File: src/rtl/clk_period_meter_pkg.sv
// Shared types and constants for the clock period meter and its input synchronizer.
package clk_period_meter_pkg;

  localparam int unsigned CNT_WIDTH_DEF = 32;
  localparam int unsigned SYNC_STAGES   = 2;

  typedef enum logic {
    MEAS_IDLE = 1'b0,
    MEAS_RUN  = 1'b1
  } meas_state_t;

  // Observation bundle: FSM state plus the synchronized input and its edge flags.
  typedef struct packed {
    meas_state_t state;
    logic        level;
    logic        rise;
    logic        fall;
  } meas_dbg_t;

endpackage

File: src/rtl/clk_period_meter_sync.sv
// Multi-flop synchronizer for an asynchronous level plus a one-flop edge register.
module clk_period_meter_sync
  import clk_period_meter_pkg::*;
#(
  parameter int unsigned STAGES = SYNC_STAGES
) (
  input  logic clk,
  input  logic rst_n,
  input  logic d_i,
  output logic level_o,
  output logic rise_o,
  output logic fall_o
);

  logic [STAGES-1:0] sync_q;
  logic              edge_q;

  always_ff @(posedge clk or negedge rst_n) begin
    if (!rst_n) begin
      sync_q <= '0;
      edge_q <= 1'b0;
    end else begin
      sync_q <= {sync_q[STAGES-2:0], d_i};
      edge_q <= sync_q[STAGES-1];
    end
  end

  assign level_o = sync_q[STAGES-1];
  assign rise_o  = sync_q[STAGES-1] & ~edge_q;
  assign fall_o  = ~sync_q[STAGES-1] & edge_q;

endmodule

File: src/rtl/clk_period_meter.sv
// Measures period and high time of a slow asynchronous square wave in clk cycles.
module clk_period_meter
  import clk_period_meter_pkg::*;
#(
  parameter int unsigned CNT_WIDTH = CNT_WIDTH_DEF,
  parameter int unsigned TIMEOUT   = 100000000
) (
  input  logic                 clk,
  input  logic                 rst_n,
  input  logic                 en,
  input  logic                 sig_in,
  output logic [CNT_WIDTH-1:0] period,
  output logic [CNT_WIDTH-1:0] high_time,
  output logic                 valid,
  output logic                 timeout,
  output meas_dbg_t            dbg_o
);

  localparam logic [CNT_WIDTH-1:0] CNT_LAST = CNT_WIDTH'(TIMEOUT - 1);
  localparam logic [CNT_WIDTH-1:0] CNT_ONE  = CNT_WIDTH'(1);

  logic level;
  logic rise;
  logic fall;

  meas_state_t          state_q;
  logic [CNT_WIDTH-1:0] cnt_q;
  logic [CNT_WIDTH-1:0] hi_cnt_q;
  logic [CNT_WIDTH-1:0] period_q;
  logic [CNT_WIDTH-1:0] high_q;
  logic                 valid_q;
  logic                 timeout_q;

  clk_period_meter_sync #(
    .STAGES (SYNC_STAGES)
  ) u_sync (
    .clk     (clk),
    .rst_n   (rst_n),
    .d_i     (sig_in),
    .level_o (level),
    .rise_o  (rise),
    .fall_o  (fall)
  );

  // A rising edge restarts the counters with hi_cnt=1 because the rise cycle
  // itself is high and belongs to the new period.
  always_ff @(posedge clk or negedge rst_n) begin
    if (!rst_n) begin
      state_q   <= MEAS_IDLE;
      cnt_q     <= '0;
      hi_cnt_q  <= '0;
      period_q  <= '0;
      high_q    <= '0;
      valid_q   <= 1'b0;
      timeout_q <= 1'b0;
    end else begin
      valid_q   <= 1'b0;
      timeout_q <= 1'b0;
      case (state_q)
        MEAS_IDLE: begin
          cnt_q    <= '0;
          hi_cnt_q <= '0;
          if (en && rise) begin
            state_q  <= MEAS_RUN;
            hi_cnt_q <= CNT_ONE;
          end
        end
        MEAS_RUN: begin
          // Priority: disable beats an edge, an edge beats the timeout compare.
          if (!en) begin
            state_q  <= MEAS_IDLE;
            cnt_q    <= '0;
            hi_cnt_q <= '0;
          end else if (rise) begin
            period_q <= cnt_q + CNT_ONE;
            high_q   <= hi_cnt_q;
            valid_q  <= 1'b1;
            cnt_q    <= '0;
            hi_cnt_q <= CNT_ONE;
          end else if (cnt_q == CNT_LAST) begin
            timeout_q <= 1'b1;
            state_q   <= MEAS_IDLE;
            cnt_q     <= '0;
            hi_cnt_q  <= '0;
          end else begin
            cnt_q    <= cnt_q + CNT_ONE;
            hi_cnt_q <= hi_cnt_q + CNT_WIDTH'(level);
          end
        end
        default: begin
          state_q  <= MEAS_IDLE;
          cnt_q    <= '0;
          hi_cnt_q <= '0;
        end
      endcase
    end
  end

  assign period    = period_q;
  assign high_time = high_q;
  assign valid     = valid_q;
  assign timeout   = timeout_q;

  always_comb begin
    dbg_o       = '0;
    dbg_o.state = state_q;
    dbg_o.level = level;
    dbg_o.rise  = rise;
    dbg_o.fall  = fall;
  end

endmodule
File: config.mk
export PLATFORM = ihp-sg13g2
export DESIGN_NAME = clk_period_meter
export DESIGN_NICKNAME = d
export VERILOG_FILES = /design/src/rtl/clk_period_meter_pkg.sv /design/src/rtl/clk_period_meter_sync.sv /design/src/rtl/clk_period_meter.sv
export SDC_FILE = /design/constraint.sdc
export NUM_CORES = 1
export LEC_CHECK = 0
export ABC_AREA = 1
export BUFFER_PORTS_ARGS = -buffer_cell sg13g2_buf_4
export CORE_MARGIN = 20
export CORE_UTILIZATION = 57
export DETAILED_ROUTE_END_ITERATION = 10
export PLACE_DENSITY = 0.85
export SYNTH_ARGS = -nofsm -noshare
export SYNTH_HDL_FRONTEND = slang
export SYNTH_SLANG_ARGS = --single-unit
File: constraint.sdc
create_clock -name clk -period 3.05 [get_ports clk]
set_input_delay 0.4575 -clock clk [delete_from_list [all_inputs] [get_ports clk]]
set_output_delay 0.4575 -clock clk [all_outputs]
set_load 0.05 [all_outputs]
==> flow_summary.json, run 1 <==
{
  "status": "finished, violations left",
  "violations": "max-fanout violations",
  "rsz0062_at_grt": "no",
  "grt_max_degree": 17,
  "grt_remaining_overflow": 0,
  "design_power_total_mw": 4.49,
  "route.detailed.drc": 0,
  "path_max_fanout": 5,
  "drv_fanout": 1,
  "syn2layout_area_growth_pct": 21.0,
  "min_period_ps": 2790,
  "post-synth-top-area-fraction": 0.644,
  "peakVddDrop_v": 0.00474,
  "slew_headroom": 0.775,
  "num_rows": 34,
  "yosysSeqAreaShare": 0.644,
  "skew_ps": 8.35,
  "r2r_slack_ps": 260,
  "clock_path_buffers": 3,
  "die_area_um2": 30200,
  "cts_root_buf": "buf_4",
  "dp_hpwl_um": 12900,
  "maxCapViolCount": 0,
  "slowest_delay_ps": 320,
  "synth_area_leader_cell": "dfrbpq_1",
  "syn_avg_cell_area_um2": 18.9,
  "crit_arrival_ps": 3090,
  "place.gp.congestion": 0.522,
  "synth.area.top_cells": "dfrbpq_1 64%, nor2_1 8.1%, a21oi_1 4.0%",
  "p_leak_nw": 389,
  "io_pins": 74,
  "nWellTaps": 0,
  "drt_iter0_drc": 190,
  "cp-endpoint": "period[31]$_DFFE_PN0P_",
  "clock.fmax_ghz": 0.358,
  "r2r_end": "period[31]$_DFFE_PN0P_",
  "critical_path.cell_chain": "nand2_1 -> nor2_1 -> nand2_1 -> nor2_2 -> nand4_1 -> nor3_2 -> nand3b_1 -> nor3_2 -> nand4_1 -> nor3_2 -> nand3_1 -> nor3_2 -> nand3_1 -> nand2_1 -> nand2_1 -> nand2_1",
  "grt.total_usage": 0.0795,
  "via_per_inst": 5.95,
  "slew_viol_final": 0,
  "cp.required_ps": 3350,
  "final.setup.tns_ps": 0,
  "postCtsSetupRepairBufs": 0,
  "grt_pass1_wl_um": 28200,
  "finalCritPeriodShare": 0.916,
  "hold_viol_final": 0,
  "initial_core_util": 0.594,
  "worstMarginPinSlew_ps": 563,
  "hold_path_class": "in -> reg",
  "wl_um": 17400,
  "synth_top_flop_cell": "dfrbpq_1",
  "cts_made_buffers": 49,
  "clkTransAtPathRegs_ps": 40,
  "vias": 4120,
  "die_w_um": 174,
  "yosys_warnings": 1,
  "syn_nets": 542,
  "reg2regPathDepth": 16,
  "power_density_nw_per_um2": 364,
  "cts_resized": 0,
  "clk-insertion-delay-late_ps": 420,
  "cts_hold_buffers": 0,
  "setup_violations": 0,
  "die_h_um": 174,
  "first_pass_iters": 4,
  "crit_path_start_kind": "flip-flop",
  "syn_area_um2": 10200,
  "cts_tree": "done",
  "endpoint_kind": "flip-flop",
  "cp-startpoint": "cnt_q[0]$_DFF_PN0_",
  "crit_type": "reg -> reg",
  "core-area_um2": 17100,
  "yosys-top-cells-count": "134 x dfrbpq_1, 114 x nor2_1, 51 x inv_1, 45 x a21oi_1, 36 x nand2_1",
  "synth_seq_cells": 134,
  "io_buffers": 73,
  "layout-drive-gt1-share": 0.204,
  "first_global_vias": 4308,
  "wl_per_cell_um": 25.2,
  "rr_startpoint": "cnt_q[0]$_DFF_PN0_",
  "cp_slowest_cell": "nand3b_1",
  "synthCells": 538,
  "crit_path_frequent_cell": "nand2_1",
  "htreeDepth": 5,
  "detail-route-antenna-nets": 0,
  "synth_most_common_cell": "dfrbpq_1",
  "antenna_found_initial": 0,
  "clkSinkCount": 134,
  "antenna-diode-count": 0,
  "nets": 692,
  "ys_types": 29
}
flip-flops by register name (all words and copies together), names as in the netlist, 2 cells and up:
name	flops
cnt_q	32
hi_cnt_q	32
high_time	32
period	32
u_sync.sync_q	2
cells in the final DEF, fill, tap and decap left out:
master,Yosys,routed
buf_8,0,16
nor2_1,114,114
o21ai_1,7,7
xnor2_1,22,22
buf_4,0,106
nand4_1,8,8
dfrbpq_1,134,134
nor3_1,31,31
and3_1,1,1
inv_1,51,57
nor4_2,1,1
nand3_1,5,5
and2_1,6,6
nor3_2,9,9
nand2_2,1,1
inv_4,1,1
nor4_1,5,5
xor2_1,2,2
nand2_1,36,36
mux2_1,20,20
a21o_1,2,2
nor2_2,1,1
buf_1,20,46
mux2_2,1,1
a21oi_1,45,45
nand2b_2,1,1
nand2b_1,6,6
nand3b_1,1,1
nor2b_2,2,2
buf_2,2,2
nor2b_1,3,3
how the worst min path moves through the flow:
stage	startpoint	to	slack, ps	cells after the start
after floorplan	u_sync.sync_q[0]$_DFF_PN0_	u_sync.sync_q[1]$_DFF_PN0_	180	0
after global placement	u_sync.sync_q[0]$_DFF_PN0_	u_sync.sync_q[1]$_DFF_PN0_	190	0
after detailed placement	u_sync.sync_q[0]$_DFF_PN0_	u_sync.sync_q[1]$_DFF_PN0_	180	0
after CTS	sig_in	u_sync.sync_q[0]$_DFF_PN0_	110	1
after global routing	sig_in	u_sync.sync_q[0]$_DFF_PN0_	100	1
final	sig_in	u_sync.sync_q[0]$_DFF_PN0_	130	1
metrics by stage:
stage	utilization	instance area, µm²	worst slack, ps	instances	hold WS (ps)
floorplan	-	10200	883	538	184
global placement	0.666	11400	518	635	186
detailed placement	0.666	11400	275	635	184
CTS	0.718	12300	216	690	111
global route	0.719	12300	50.9	692	96.5
finish	0.719	12300	257	692	131
layer usage:
| layer | share of wire | routed length [µm] | track usage | vias up |
|---|---|---|---|---|
| Metal4 | 0.023 | 393 | 0.000448 | 6 |
| Metal3 | 0.41 | 7220 | 0.120 | 72 |
| Metal1 | - | - | - | 2145 |
| Metal2 | 0.56 | 9760 | 0.208 | 1897 |
| Metal5 | 0.0018 | 32 | 0 | - |
worst max-delay path, delay by kind of cell, from the launching register on:
family           cells  cell delay (ps)
DFF                  1              210
and+or+nand+nor     16             2480
power by group:
group	internal [mW]	switching [mW]
clock network	0.783	0.486
registers	2.57	0.0572
logic	0.202	0.384
area by class of cell:
type | count | area [µm²]
Clock buffer | 49 | 856
Clock inverter | 6 | 32.7
Fill cell | 728 | 4820
Inverter | 52 | 288
Multi-Input combinational cell | 330 | 3180
Sequential cell | 134 | 6560
Timing Repair Buffer | 121 | 1410
cells by family (layout without fill, tap and decap cells):
group           Yosys count  in the layout  synth area share
compound gates           54             54            0.0488
xor+xnor                 24             24            0.0342
buf+inv                  74            228            0.0443
flops                   134            134             0.644
mux                      21             21            0.0376
simple gates            231            231             0.191
No activity file was read; power rests on OpenSTA's default activity.
==> run 2, diff against run 1 <==
CORE_UTILIZATION = 51   (was 57)
PLACE_DENSITY = 0.8   (was 0.85)
clock period = 2.3 ns   (was 3.05 ns; I/O delays follow)
==> run 2 against run 1 <==
Compared with the run above:
- critical endpoint is now hi_cnt_q[27]$_DFF_PN0_
- first-iteration DRC count fell by 28%
- clock skew fell by 2.0 ps
- final area rose by 7.8%
- largest cell class unchanged
- highest routed layer unchanged
- critical path depth fell by 1
- utilization fell by 2.7 points
- setup slack got worse by 170 ps
- flip-flop and latch count did not move
- the flow still finishes with violations (max-fanout violations)
==> flow_summary.json, run 2 (synthesis results as in run 1) <==
{
  "final_cell_mix": "131 x dfrbpq_1, 112 x nor2_1, 77 x buf_1, 75 x buf_4, 57 x inv_1",
  "nets": 728,
  "antenna-diode-count": 0,
  "finalNonFillerCells": 728,
  "wl_metal3_um": 7800,
  "clock.fmax_ghz": 0.453,
  "cts_hold_buffers": 0,
  "final_util": 0.692,
  "clk-insertion-delay-late_ps": 360,
  "endpoint_kind": "flip-flop",
  "maxUsedRoutingLayer": "Metal5",
  "rsz0062_at_grt": "yes",
  "cts_made_buffers": 49,
  "maxCapViolCount": 0,
  "num_rows": 36,
  "htreeDepth": 5,
  "finalInstanceArea_um2": 13300,
  "initial_core_util": 0.531,
  "placed_area_um2": 11500,
  "nWellTaps": 0,
  "path_max_fanout": 4,
  "grt_max_degree": 17,
  "vias": 4256,
  "cts_tree": "done",
  "clkTransAtPathRegs_ps": 30,
  "drt_iter0_drc": 136,
  "metal2Wirelength_um": 10400,
  "syn2layout_area_growth_pct": 30.3,
  "wl_metal4_um": 301,
  "crit_type": "reg -> reg",
  "clock_path_buffers": 3,
  "multi_input_area_um2": 3200,
  "first_pass_iters": 4,
  "grt.total_usage": 0.0744,
  "slew_viol_final": 0,
  "route.detailed.drc": 0,
  "seq_area_um2": 6570,
  "drv_fanout": 1,
  "crit_arrival_ps": 2440,
  "clkSinkCount": 134,
  "status": "finished, violations left",
  "dpl_worst_slack_ps": -73.3,
  "slew_headroom": 0.908,
  "fill_cells": 833,
  "wl_per_cell_um": 25.4,
  "finalCritPeriodShare": 0.960,
  "first_global_vias": 4398,
  "reg2regPathDepth": 15,
  "place.gp.congestion": 0.511,
  "hold_path_depth": 1,
  "wl_um": 18500,
  "grt_remaining_overflow": 0,
  "io_pins": 74,
  "cts_root_buf": "buf_8",
  "crit_path_start_kind": "flip-flop",
  "dp_hpwl_um": 13100,
  "fin_ws_ps": 91.5,
  "die_area_um2": 32900,
  "antenna_found_initial": 0,
  "skew_ps": 6.39,
  "worstMarginPinSlew_ps": 232,
  "hold_path_class": "in -> reg",
  "grt_pass1_wl_um": 29000,
  "detail-route-antenna-nets": 0,
  "dpl.cell_count": 644,
  "layout-drive-gt1-share": 0.212,
  "min_period_ps": 2210,
  "io_buffers": 73,
  "cp.required_ps": 2530,
  "via_per_inst": 5.85,
  "core-area_um2": 19200,
  "final_common_cell": "dfrbpq_1",
  "violations": "max-fanout violations",
  "power_density_nw_per_um2": 542,
  "peakVddDrop_v": 0.00944,
  "die_w_um": 181,
  "hold_viol_final": 0,
  "p_leak_nw": 479,
  "setup_violations": 0,
  "die_h_um": 181
}
==> run 2: cell types whose count changed in the layout (fill, tap and decap cells not counted), sizes merged <==
cell,previous run,this run
buf,170,206
==> run 2: final timing paths <==
check / start / endpoint / slack [ps]
setup / recovery: u_sync.sync_q[1]$_DFF_PN0_ / hi_cnt_q[27]$_DFF_PN0_ / 90
hold / removal: sig_in / u_sync.sync_q[0]$_DFF_PN0_ / 80
setup reg to reg: u_sync.sync_q[1]$_DFF_PN0_ / hi_cnt_q[27]$_DFF_PN0_ / 90
hold reg to reg: u_sync.sync_q[0]$_DFF_PN0_ / u_sync.sync_q[1]$_DFF_PN0_ / 200
max in group asynchronous: rst_n / period[22]$_DFFE_PN0P_ / 1380
min in group asynchronous: rst_n / high_time[23]$_DFFE_PN0P_ / 320
==> run 2: routing by layer <==
layer	track usage	up-vias
Metal1	-	2226
Metal4	0	2
Metal2	0.192	1970
Metal3	0.115	58
Metal5	0	-
==> run 2: power breakdown <==
| part | total, mW | switching [mW] | internal (mW) |
|---|---|---|---|
| Clock | 2.91 | 0.850 | 2.06 |
| Combinational | 0.784 | 0.512 | 0.271 |
| Sequential | 3.50 | 0.0781 | 3.42 |
==> run 2: area by class of cell <==
type                            instances  share of cell area
Multi-Input combinational cell        330               0.241
Inverter                               52              0.0217
Clock inverter                          6             0.00246
Clock buffer                           49               0.113
Sequential cell                       134               0.494
Timing Repair Buffer                  157               0.127
==> run 2: stage by stage <==
step                setup TNS [ps]  total power [mW]  hold WS, ps
finish                           0              7.20         76.7
floorplan                        0              3.96          184
global placement                 0              4.31          187
global route                  -725              7.41         58.7
detailed placement            -263              4.32          197
CTS                              0              7.24         61.1
==> run 2: worst max-delay path: stages, from the launching register on <==
cell	delay [ps]
dfrbpq_1	190
nand2_2	80
nor3_2	130
nand4_1	160
nor3_2	140
nand4_1	160
nor3_2	150
nand4_1	170
nor3_2	190
nand4_1	130
buf_4	110
buf_1	70
nor4_2	160
buf_2	130
nor2_2	30
nor3_2	80
==> run 2: what timing repair did <==
| item | CTS | global route |
|---|---|---|
| setup endpoints to repair | 14 | 20 |
| setup buffers | 5 | 24 |
| gates resized for setup | 0 | 9 |
| pin swaps | 5 | 23 |
